**config.mk**
```make
export PLATFORM = asap7
export DESIGN_NAME = ahb_cmd_master
export DESIGN_NICKNAME = d
export VERILOG_FILES = /design/src/rtl/ahb_lite_pkg.sv /design/src/rtl/ahb_wait_timer.sv /design/src/rtl/ahb_cmd_master.sv
export SDC_FILE = /design/constraint.sdc
export NUM_CORES = 1
export LEC_CHECK = 0
export ABC_AREA = 1
export CAP_MARGIN = 5
export CORE_ASPECT_RATIO = 0.7
export CORE_MARGIN = 1
export CORE_UTILIZATION = 63
export CORNER = TC
export DETAILED_ROUTE_END_ITERATION = 8
export DONT_BUFFER_PORTS = 1
export PLACE_DENSITY = 0.81
export SLEW_MARGIN = 0
export SYNTH_ARGS = -nofsm -noshare
export SYNTH_HDL_FRONTEND = slang
export SYNTH_SLANG_ARGS = --single-unit
```
**constraint.sdc**
```tcl
# times in ps, capacitances in fF
create_clock -name clk_i -period 370 [get_ports clk_i]
set_input_delay 37 -clock clk_i [delete_from_list [all_inputs] [get_ports clk_i]]
set_output_delay 37 -clock clk_i [all_outputs]
set_load 2 [all_outputs]
```
**src/rtl/ahb_lite_pkg.sv**
```systemverilog
// Shared AHB-lite encodings plus the command master's response codes and FSM states.
// Also imported by the register-bank slave, so it keeps the HTRANS values the master never drives.
package ahb_lite_pkg;

   localparam int unsigned HADDR_WIDTH = 32;
   localparam int unsigned HDATA_WIDTH = 32;

   localparam logic [1:0] HTRANS_IDLE   = 2'b00;
   localparam logic [1:0] HTRANS_BUSY   = 2'b01;
   localparam logic [1:0] HTRANS_NONSEQ = 2'b10;
   localparam logic [1:0] HTRANS_SEQ    = 2'b11;

   localparam logic [2:0] HBURST_SINGLE   = 3'b000;
   localparam logic [2:0] HSIZE_WORD      = 3'b010;
   localparam logic [3:0] HPROT_DATA_PRIV = 4'b0011;

   typedef enum logic [1:0] {
      RSP_OK         = 2'b00,
      RSP_BUS_ERR    = 2'b01,
      RSP_TIMEOUT    = 2'b10,
      RSP_DECODE_ERR = 2'b11
   } rsp_code_e;

   typedef enum logic [2:0] {
      ST_IDLE,
      ST_ADDR,
      ST_DATA,
      ST_RESP,
      ST_DRAIN
   } mst_state_e;

endpackage

```
**src/rtl/ahb_wait_timer.sv**
```systemverilog
// Saturating data-phase wait-state counter; expired_o flags the wait cycle that reaches LIMIT.
module ahb_wait_timer #(
   parameter int unsigned LIMIT = 16
) (
   input  logic clk_i,
   input  logic rst_i,
   input  logic clr_i,
   input  logic en_i,
   output logic expired_o
);

   localparam int unsigned CW = $clog2(LIMIT + 1);

   logic [CW-1:0] cnt_q;
   logic [CW-1:0] cnt_d;

   always_comb begin
      cnt_d = cnt_q;
      if (clr_i) begin
         cnt_d = '0;
      end else if (en_i && (cnt_q != CW'(LIMIT))) begin
         cnt_d = cnt_q + CW'(1);
      end
   end

   // Asserted during the wait cycle whose increment brings the count to LIMIT.
   assign expired_o = en_i && (cnt_q >= CW'(LIMIT - 1));

   always_ff @(posedge clk_i) begin
      if (rst_i) begin
         cnt_q <= '0;
      end else begin
         cnt_q <= cnt_d;
      end
   end

endmodule

```
**src/rtl/ahb_cmd_master.sv**
```systemverilog
// Valid/ready command port to single non-overlapped AHB-lite word transfers, with
// address-window decode, bus-error and data-phase timeout reporting.
module ahb_cmd_master
   import ahb_lite_pkg::*;
#(
   parameter logic [HADDR_WIDTH-1:0] HADDR_BASE     = 32'h8000_0000,
   parameter logic [HADDR_WIDTH-1:0] HADDR_MASK     = 32'hFFFF_F000,
   parameter int unsigned            TIMEOUT_CYCLES = 16
) (
   input  logic                   clk_i,
   input  logic                   rst_i,
   input  logic                   cmd_valid_i,
   output logic                   cmd_ready_o,
   input  logic                   cmd_write_i,
   input  logic [HADDR_WIDTH-1:0] cmd_addr_i,
   input  logic [HDATA_WIDTH-1:0] cmd_wdata_i,
   output logic                   rsp_valid_o,
   output logic [HDATA_WIDTH-1:0] rsp_rdata_o,
   output logic [1:0]             rsp_code_o,
   output logic                   hsel_o,
   output logic [HADDR_WIDTH-1:0] haddr_o,
   output logic                   hwrite_o,
   output logic [1:0]             htrans_o,
   output logic [2:0]             hsize_o,
   output logic [2:0]             hburst_o,
   output logic [3:0]             hprot_o,
   output logic                   hmastlock_o,
   output logic [HDATA_WIDTH-1:0] hwdata_o,
   input  logic                   hready_i,
   input  logic                   hresp_i,
   input  logic [HDATA_WIDTH-1:0] hrdata_i
);

   mst_state_e             state_q, state_d;
   logic                   cmd_ready_q, cmd_ready_d;
   logic                   rsp_valid_q, rsp_valid_d;
   logic [HDATA_WIDTH-1:0] rsp_rdata_q, rsp_rdata_d;
   rsp_code_e              rsp_code_q, rsp_code_d;
   logic                   hsel_q, hsel_d;
   logic [HADDR_WIDTH-1:0] haddr_q, haddr_d;
   logic                   hwrite_q, hwrite_d;
   logic [1:0]             htrans_q, htrans_d;
   logic [HDATA_WIDTH-1:0] hwdata_q, hwdata_d;
   logic [HDATA_WIDTH-1:0] wdata_q, wdata_d;
   logic                   tmr_clr, tmr_en, tmr_expired;
   logic                   decode_err;

   ahb_wait_timer #(
      .LIMIT (TIMEOUT_CYCLES)
   ) u_wait_timer (
      .clk_i     (clk_i),
      .rst_i     (rst_i),
      .clr_i     (tmr_clr),
      .en_i      (tmr_en),
      .expired_o (tmr_expired)
   );

   assign decode_err = (cmd_addr_i[1:0] != 2'b00) ||
                       ((cmd_addr_i & HADDR_MASK) != HADDR_BASE);

   always_comb begin
      state_d     = state_q;
      cmd_ready_d = cmd_ready_q;
      rsp_valid_d = 1'b0;
      rsp_rdata_d = rsp_rdata_q;
      rsp_code_d  = rsp_code_q;
      hsel_d      = hsel_q;
      haddr_d     = haddr_q;
      hwrite_d    = hwrite_q;
      htrans_d    = htrans_q;
      hwdata_d    = hwdata_q;
      wdata_d     = wdata_q;
      tmr_clr     = 1'b0;
      tmr_en      = 1'b0;

      unique case (state_q)
         ST_IDLE: begin
            if (cmd_valid_i && cmd_ready_q) begin
               cmd_ready_d = 1'b0;
               if (decode_err) begin
                  state_d     = ST_RESP;
                  rsp_valid_d = 1'b1;
                  rsp_code_d  = RSP_DECODE_ERR;
                  rsp_rdata_d = '0;
               end else begin
                  state_d  = ST_ADDR;
                  haddr_d  = cmd_addr_i;
                  hwrite_d = cmd_write_i;
                  wdata_d  = cmd_wdata_i;
                  htrans_d = HTRANS_NONSEQ;
                  hsel_d   = 1'b1;
                  tmr_clr  = 1'b1;
               end
            end
         end

         ST_ADDR: begin
            if (hready_i) begin
               state_d  = ST_DATA;
               htrans_d = HTRANS_IDLE;
               hsel_d   = 1'b0;
               hwdata_d = wdata_q;
            end
         end

         ST_DATA: begin
            // The first ERROR cycle (hresp high, hready low) is just another wait cycle here.
            if (hready_i) begin
               state_d     = ST_RESP;
               rsp_valid_d = 1'b1;
               if (hresp_i) begin
                  rsp_code_d  = RSP_BUS_ERR;
                  rsp_rdata_d = '0;
               end else begin
                  rsp_code_d  = RSP_OK;
                  rsp_rdata_d = hwrite_q ? '0 : hrdata_i;
               end
            end else begin
               tmr_en = 1'b1;
               if (tmr_expired) begin
                  state_d     = ST_DRAIN;
                  rsp_valid_d = 1'b1;
                  rsp_code_d  = RSP_TIMEOUT;
                  rsp_rdata_d = '0;
               end
            end
         end

         ST_RESP: begin
            state_d     = ST_IDLE;
            cmd_ready_d = 1'b1;
         end

         ST_DRAIN: begin
            // The abandoned data phase still owns the bus until the slave releases HREADY.
            if (hready_i) begin
               state_d     = ST_IDLE;
               cmd_ready_d = 1'b1;
            end
         end

         default: begin
            state_d     = ST_IDLE;
            cmd_ready_d = 1'b1;
         end
      endcase
   end

   always_ff @(posedge clk_i) begin
      if (rst_i) begin
         state_q     <= ST_IDLE;
         cmd_ready_q <= 1'b1;
         rsp_valid_q <= 1'b0;
         rsp_rdata_q <= '0;
         rsp_code_q  <= RSP_OK;
         hsel_q      <= 1'b0;
         haddr_q     <= '0;
         hwrite_q    <= 1'b0;
         htrans_q    <= HTRANS_IDLE;
         hwdata_q    <= '0;
         wdata_q     <= '0;
      end else begin
         state_q     <= state_d;
         cmd_ready_q <= cmd_ready_d;
         rsp_valid_q <= rsp_valid_d;
         rsp_rdata_q <= rsp_rdata_d;
         rsp_code_q  <= rsp_code_d;
         hsel_q      <= hsel_d;
         haddr_q     <= haddr_d;
         hwrite_q    <= hwrite_d;
         htrans_q    <= htrans_d;
         hwdata_q    <= hwdata_d;
         wdata_q     <= wdata_d;
      end
   end

   assign cmd_ready_o = cmd_ready_q;
   assign rsp_valid_o = rsp_valid_q;
   assign rsp_rdata_o = rsp_rdata_q;
   assign rsp_code_o  = rsp_code_q;
   assign hsel_o      = hsel_q;
   assign haddr_o     = haddr_q;
   assign hwrite_o    = hwrite_q;
   assign htrans_o    = htrans_q;
   assign hwdata_o    = hwdata_q;
   assign hsize_o     = HSIZE_WORD;
   assign hburst_o    = HBURST_SINGLE;
   assign hprot_o     = HPROT_DATA_PRIV;
   assign hmastlock_o = 1'b0;

endmodule

```
==> out/results.txt, run 1 <==
status: finished, final reports clean
Placement Rows: 38
HP Start: rst_i
Final Slew Violations: 0
Pre-antenna DRT Iters: 4
final std cells w/o fill: 1058
Fin. Hold Viols: 0
r2r startpoint: state_q[1]$_SDFFE_PP0P_
Mapped Area: 99.3 sq um
worst hold path class: input pin to flop
first-pass GRT wire length: 3010 um
asr flop ratio synth: 0%
Buffers on Ports: 0
DR vias/cell: 6.43
Top FF cell, synth: DFFHQNx1
Core Area: 153 sq um
Netlist cell types: 30
Util after Layout: 79.4%
pwr dens: 11600 nW/um^2
Seq. cell area: 41.4 sq um
CTS Sinks: 142
Final min period: 351 ps
uppermost layer routed: M5
slew at the pin closest to its max-slew limit: 244 ps
detailed placement HPWL: 1250 um
die area: 213 sq um
Total GRT Usage: 11.0%
hold path endpoint: haddr_o[14]$_SDFFE_PP0P_
Max FO, Critical Path: 43
design area: 122 sq um
CTS tree: done
Reg2Reg Setup Slack: 19 ps
post-cts resize count: 0
RR Endpoint: haddr_o[10]$_SDFFE_PP0P_
die height: 12.5 um
skew final: 6.56 ps
Initial Util: 64.7%
RSZ-0062 raised after global routing: no
Area Overhead vs Synth: 22.6%
Final period util: 94.8%
Worst Setup Path Type: flop to flop
WL M2: 650 um
Yosys reg bits: 142
DR WL M4: 224 um
Slew headroom: 23.9%
GR Overflow Total: 0
DRC viols: 0
critical path arrival: 421 ps
H-tree level count: 4
via count: 6803
Req. time, crit path: 440 ps
Setup TNS: 0 ps
M3 WL: 959 um
max-cap violations: 0
Initial DRC Count: 121
sequential area share after synthesis: 41.7%
share of cells above drive strength 1: 39.3%
Clock Tree Buf Depth: 2
number of diodes: 0
number of fill cells: 609
clk slew on worst S/H paths: 17 ps
syn avg cell area: 0.132 sq um
vias in the first global route: 6479
CTS root buffer: BUFx4
fin nets: 1071
die extent in x: 17.0 um
Post-Synthesis Cells: 755
Ys Warns: 1
Worst setup SP type: flop
CP endpoint kind: flop
synth top area cells: DFFHQNx1 42%, NOR2x2 8.5%, NAND2x1 7.4%
ANT nets after route: 0
area leader, netlist: DFFHQNx1
GPL Wtd Cong: 0.569
worst skew pair latency: 84 ps
final setup fails: 0
R2R cell count: 11
area of the multi-input gates: 45.5 sq um
most common cell after layout, fill and taps aside: BUFx2
worst hold path depth: 2
largest net degree at the start of global routing: 50
wire length per cell: 1.85 um
IO Pins: 217
leakage dissipation: 0.123 uW
most frequent cells in the layout: 232 x BUFx2, 144 x INVx1, 142 x DFFHQNx1
Max rail drop VDD: 5.66 mV
dpl cell area: 98.1 sq um
top-area cell type share of the netlist area: 41.7%
# placed instances: 796
total power: 1410 uW
CTS Buf Count: 17
Post-Route WL: 1960 um
f_max: 2850 MHz
-- worst max-delay path: stages, from the launching register on --
cell      delay, ps
DFFHQNx1         70
NAND2x2          25
NOR2x2           18
INVx2            16
NOR2x2           14
INVx2            15
OR3x2            24
BUFx10           33
NOR2x1           27
BUFx2            27
NOR2x1           11
BUFx2            19
-- cell type report --
class	instances	area share (%)
repair buffers	243	15.3
flip-flops and latches	142	34.0
well taps	76	1.82
clock buffers	27	5.11
clock inverters	5	0.586
inverters	149	5.42
multi-input cells	404	37.4
tie cells	12	0.431
-- sequential cells by signal, summed over array words and instances (netlist names) --
name	flops
cmd_ready_o	1
haddr_o	32
htrans_o	1
hwdata_o	32
hwrite_o	1
rsp_code_o	2
rsp_rdata_o	32
rsp_valid_o	1
state_q	3
u_wait_timer.cnt_q	5
wdata_q	32
-- worst max-delay path by stage --
stage | from | to | slack (ps) | depth (start not counted)
6_report | state_q[1]$_SDFFE_PP0P_ | haddr_o[10]$_SDFFE_PP0P_ | 19 | 11
4_1_cts | state_q[1]$_SDFFE_PP0P_ | wdata_q[6]$_SDFFE_PP0P_ | 49 | 11
2_1_floorplan | state_q[0]$_SDFFE_PP0P_ | rsp_rdata_o[21]$_SDFFE_PP0P_ | 99 | 8
3_5_place_dp | state_q[0]$_SDFFE_PP0P_ | rsp_code_o[1]$_SDFFE_PP0P_ | 72 | 8
5_1_grt | state_q[1]$_SDFFE_PP0P_ | haddr_o[10]$_SDFFE_PP0P_ | 12 | 11
3_3_place_gp | state_q[0]$_SDFFE_PP0P_ | rsp_code_o[1]$_SDFFE_PP0P_ | 78 | 8
-- layer usage --
layer / GRT usage [%] / up-vias
M5: 4.52 / 0
M4: 5.00 / 150
M1: - / 2708
M2: 22.2 / 3510
M3: 22.4 / 435
M7: 0 / -
M6: 0 / 0
-- per-stage QoR --
stage | hold WS, ps | setup WS (ps)
2_1_floorplan | 44.3 | 98.7
6_report | 7.99 | 19.3
3_5_place_dp | 35.7 | 72.0
3_3_place_gp | 34.9 | 78.0
5_1_grt | 4.39 | 11.5
4_1_cts | -42.4 | 48.5
-- where the power goes --
part	switching (uW)	total, uW	internal (uW)
clock	191	555	364
sequential	25.0	544	519
combinational	198	309	111
total	414	1410	993
-- synthesized netlist by cell type (5+ instances only) --
| cell | count |
|---|---|
| BUFx2 | 35 |
| BUFx4f | 7 |
| NOR2x1 | 60 |
| DFFHQNx1 | 142 |
| OA211x2 | 32 |
| NAND3x1 | 36 |
| INVx1 | 145 |
| AOI21x1 | 43 |
| BUFx3 | 5 |
| AND3x1 | 22 |
| NAND2x1 | 84 |
| OAI21x1 | 48 |
| NOR2x2 | 58 |
-- kinds of logic after synthesis --
kind of cell | synth area share, %
buffers and inverters | 12.4
AOI/OAI and AO/OA | 15.0
and+or+nand+nor | 30.0
DFF | 41.7
xor gates and xnor gates | 0.807
other | 0.0881
-- timing repair --
action                    in CTS  in global routing
hold buffers                 168                 62
hold endpoints to repair      82                 21
setup buffers                  0                  0
Note: power is estimated with default switching activity, not from simulation.
==> inputs of run 2 (changes only) <==
- ABC_AREA: 1 -> not set
- CORE_UTILIZATION: 63 -> 62
- PLACE_DENSITY: 0.81 -> 0.8
- clock period: 370 -> 375 ps (I/O delays scaled with it)
==> out/results.txt, run 2 <==
status: finished, final reports clean
Final period util: 93.9%
skew final: 5.44 ps
Top FF cell, synth: DFFHQNx1
CP endpoint kind: flop
Sw Share: 24.4%
vias in the first global route: 5296
Setup TNS: 0 ps
DRC viols: 0
Mapped Area: 79.2 sq um
share of cells above drive strength 1: 42.0%
DR WL M4: 273 um
wire length per cell: 2.16 um
most common cell after layout, fill and taps aside: BUFx2
sequential area share after synthesis: 52.3%
Seq. cell area: 41.4 sq um
final std cells w/o fill: 832
post-CTS setup buffers: 0
Max FO, Critical Path: 61
Final Slew Violations: 0
Total GRT Usage: 11.1%
Final min period: 352 ps
asr flop ratio synth: 0%
leakage dissipation: 0.0950 uW
area leader, netlist: DFFHQNx1
Clock Tree Buf Depth: 2
detailed placement HPWL: 1050 um
DR vias/cell: 7.24
M3 WL: 830 um
number of fill cells: 498
Post-Synthesis Cells: 580
GPL Wtd Cong: 0.579
Netlist cell types: 31
GR Overflow Total: 0
Int Pwr: 833 uW
largest net degree at the start of global routing: 105
CTS Sinks: 142
total power: 1100 uW
max-cap violations: 0
CTS Buf Count: 17
ANT nets after route: 0
Initial Util: 64.1%
Ys Warns: 1
# placed instances: 606
area of the multi-input gates: 27.7 sq um
Yosys reg bits: 142
Placement Rows: 34
commonest cells in the netlist: 142 x DFFHQNx1, 111 x INVx1, 83 x NAND2x1
clk slew on worst S/H paths: 16 ps
worst skew pair latency: 83 ps
slew at the pin closest to its max-slew limit: 149 ps
Fin. Hold Viols: 0
final setup fails: 0
critical path arrival: 421 ps
count leader, synth: DFFHQNx1
Worst setup SP type: flop
die area: 178 sq um
IO Pins: 217
worst hold path class: input pin to flop
pwr dens: 11200 nW/um^2
CTS tree: done
Max rail drop VDD: 4.60 mV
WL M2: 578 um
number of diodes: 0
Slew headroom: 53.3%
sequential power share: 44.2%
most frequent cells in the layout: 194 x BUFx2, 142 x DFFHQNx1, 110 x INVx1
RSZ-0062 raised after global routing: no
Req. time, crit path: 444 ps
fin nets: 853
clock power share: 45.8%
f_max: 2840 MHz
Pre-antenna DRT Iters: 3
Util after Layout: 79.4%
syn avg cell area: 0.136 sq um
Core Area: 123 sq um
die extent in x: 15.5 um
die height: 11.5 um
Area Overhead vs Synth: 23.8%
Post-Route WL: 1790 um
H-tree level count: 4
Initial DRC Count: 157
CTS root buffer: BUFx4
first-pass GRT wire length: 2570 um
synth top area cells: DFFHQNx1 52%, OA211x2 12%, NAND2x1 9.2%
Gate power share: 10.0%
via count: 6023
Buffers on Ports: 0
Psw: 268 uW
Worst Setup Path Type: flop to flop
top-area cell type share of the netlist area: 52.3%
==> run 2: changes by cell type in the layout (fill, tap and decap cells not counted), moves of 4 or more <==
cell and delta:
AND4x1 +4, AO32x1 +33, AOI21x1 -40, BUFx2 -38
BUFx6f -7, INVx1 -34, NAND3x1 -36, NOR2x1 -58
NOR2x2 -58, OA211x2 +47, OAI21x1 -46, OR3x1 +5
OR4x1 +7, XOR2x2 -4
==> run 2: final timing paths <==
check | start | endpoint | slack, ps | cells past startpoint
max reg2reg | state_q[0]$_SDFFE_PP0P_ | wdata_q[19]$_SDFFE_PP0P_ | 23 | 7
max | state_q[0]$_SDFFE_PP0P_ | wdata_q[19]$_SDFFE_PP0P_ | 23 | 7
min | rst_i | htrans_o[1]$_SDFFE_PP0P_ | 3 | 3
min reg2reg | htrans_o[1]$_SDFFE_PP0P_ | htrans_o[1]$_SDFFE_PP0P_ | 60 | 1
==> run 2: logic make-up after synthesis <==
kind of cell / Yosys count / share of synthesized area (%)
other: 2 / 0.110
DFF: 142 / 52.3
xor gates and xnor gates: 1 / 0.203
buffers and inverters: 170 / 12.5
and+or+nand+nor: 137 / 15.6
AOI/OAI and AO/OA: 128 / 19.3
==> run 2: area by class of cell <==
cell class | count | share of cell area (%)
Clock buffer | 23 | 5.31
Clock inverter | 9 | 1.40
Inverter | 111 | 4.97
Multi-Input combinational cell | 266 | 28.3
Sequential cell | 142 | 42.2
Tap cell | 68 | 2.02
Tie cell | 12 | 0.535
Timing Repair Buffer | 201 | 15.2
==> run 2: per-layer routing <==
layer	part of all wire, %	vias to the layer above	track usage [%]
M7	0	-	0
M6	0	0	0
M5	6.1	0	4.51
M4	15	134	6.50
M3	46	557	20.4
M2	32	3069	23.3
M1	-	2263	-
==> run 2: what timing repair did <==
item                                   CTS  global route
hold buffers                           128            66
gates resized for setup                  0             0
endpoints found under the hold margin   85            52
setup endpoints to repair                0             0
==> run 2: per-stage QoR <==
stage | hold WS (ps) | worst slack, ps | cell area (sq um)
after CTS | -30.3 | 44.3 | 93.2
after floorplan | 44.5 | 99.1 | 79.6
after global placement | 33.1 | 66.9 | 77.3
after detailed placement | 33.6 | 62.0 | 77.3
after global routing | 0.228 | 24.9 | 98.0
final | 3.46 | 22.7 | 98.0
==> run 2: power groups by stage <==
stage,clock network (uW),registers (uW),logic (uW)
final,505,487,110
after floorplan,0,498,84.3
after global routing,520,487,115
after detailed placement,0,502,82.1
after CTS,506,487,98.4
after global placement,0,502,80.7
==> run 2: worst max-delay path, cell delays in order, from the launching register on <==
cell	delay (ps)
DFFHQNx1	83
NAND2x1	29
OR3x1	34
OR4x1	42
BUFx6f	35
NAND2x1	28
OA211x2	31
BUFx2	19
==> inputs of run 3 (changes only) <==
- CORE_ASPECT_RATIO: 0.7 -> 2
==> out/results.txt, run 3 (synthesis gave the netlist of run 2 again) <==
most frequent cells in the layout: 195 x BUFx2, 141 x DFFHQNx1, 110 x INVx1
ANT nets after route: 0
GR Overflow Total: 0
Fin. Hold Viols: 0
Final Slew Violations: 0
H-tree level count: 4
Area Overhead vs Synth: 26.4%
final setup fails: 0
Initial DRC Count: 259
critical path arrival: 431 ps
Post-Route WL: 1870 um
Gate power share: 9.7%
IO Pins: 217
max-cap violations: 0
detailed placement HPWL: 1160 um
Final min period: 362 ps
CP bufs+invs: 2
DRC viols: 0
Top delay family on crit path: simple AND/OR/NAND/NOR gates
Int Pwr: 864 uW
Worst Setup Path Type: flop to flop
CTS root buffer: BUFx4
Final Worst Setup Slack: 13.2 ps
Buffers on Ports: 0
Initial Util: 63.7%
Worst setup SP type: flop
clk slew on worst S/H paths: 17 ps
Placement Rows: 58
Final period util: 96.5%
dpl cell area: 78.8 sq um
via count: 5916
skew final: 5.74 ps
share of cells above drive strength 1: 42.1%
die extent in x: 9.99 um
Pre-antenna DRT Iters: 4
Psw: 269 uW
leakage dissipation: 0.0958 uW
RSZ-0062 raised after global routing: no
die area: 180 sq um
crit-path cells: NAND2x1 -> OR3x1 -> OR4x1 -> BUFx6f -> NAND2x1 -> OA211x2 -> BUFx2
design area: 100 sq um
first-pass GRT wire length: 2690 um
slew at the pin closest to its max-slew limit: 168 ps
status: finished, final reports clean
Slew headroom: 47.4%
slowest library cell on the worst path: DFFHQNx2
DR vias/cell: 6.73
CTS Sinks: 142
Setup TNS: 0 ps
Total GRT Usage: 11.8%
fin nets: 852
vias in the first global route: 5440
worst skew pair latency: 83 ps
f_max: 2760 MHz
Most common cell on crit path: NAND2x1
CP endpoint kind: flop
wire length per cell: 2.13 um
sequential power share: 43.0%
number of fill cells: 500
number of diodes: 0
CTS tree: done
Max rail drop VDD: 4.12 mV
Req. time, crit path: 444 ps
Max FO, Critical Path: 74
most common cell after layout, fill and taps aside: BUFx2
CTS Buf Count: 17
total power: 1130 uW
Core Area: 124 sq um
pwr dens: 11300 nW/um^2
post-place setup slack: 43.8 ps
Sw Share: 23.7%
die height: 18.0 um
clock power share: 47.3%
GPL Wtd Cong: 0.564
largest net degree at the start of global routing: 75
Clock Tree Buf Depth: 2
worst hold path class: input pin to flop
CP peak stage delay: 76 ps
==> run 3: per-stage QoR <==
| step | hold slack, ps | util (%) | instances |
|---|---|---|---|
| after CTS | -30.2 | 77.3 | 825 |
| after global placement | 33.9 | 63.4 | 654 |
| after floorplan | 44.5 | - | 590 |
| final | 4.22 | 80.5 | 879 |
| after global routing | 0.173 | 80.5 | 879 |
| after detailed placement | 34.5 | 63.4 | 654 |
==> run 3: worst min-delay path: stages <==
cell	delay [ps]
BUFx2	15
OA211x2	29
BUFx2	19
==> run 3: area by class of cell <==
class	count	area, sq um	share of cell area [%]
repair buffers	200	14.9	14.9
well taps	116	3.38	3.38
flip-flops and latches	142	41.4	41.4
multi-input cells	266	27.7	27.7
clock buffers	24	5.70	5.70
inverters	111	4.87	4.87
tie cells	12	0.525	0.525
clock inverters	8	1.49	1.49
==> run 3: layer usage <==
metal / wire length [um] / part of all wire [%] / GRT usage [%] / vias up
M5: 164 / 8.8 / 6.16 / 2
M6: 0 / 0 / 0 / 0
M2: 525 / 28 / 20.7 / 3023
M4: 202 / 11 / 5.04 / 164
M1: - / - / - / 2261
M7: 0 / 0 / 0 / -
M3: 979 / 52 / 25.6 / 466
==> run 3: timing repair <==
action	CTS	global route
resized for setup	0	1
hold endpoints to repair	89	45
hold buffers	139	54
setup buffers	0	0
endpoints found under the setup margin	0	1
==> run 3: power groups by stage <==
stage	logic [uW]	clock network, uW	registers (uW)
2_1_floorplan	84.3	0	498
3_3_place_gp	81.3	0	502
3_5_place_dp	83.0	0	502
4_1_cts	101	537	487
5_1_grt	115	549	487
6_report	110	535	487
==> run 3: final timing paths <==
kind,start,end,slack [ps],cells after the start
setup / recovery,state_q[0]$_SDFFE_PP0P_,wdata_q[7]$_SDFFE_PP0P_,13,7
hold / removal,cmd_addr_i[11],haddr_o[11]$_SDFFE_PP0P_,4,3
setup reg to reg,state_q[0]$_SDFFE_PP0P_,wdata_q[7]$_SDFFE_PP0P_,13,7
hold reg to reg,htrans_o[1]$_SDFFE_PP0P_,htrans_o[1]$_SDFFE_PP0P_,60,1
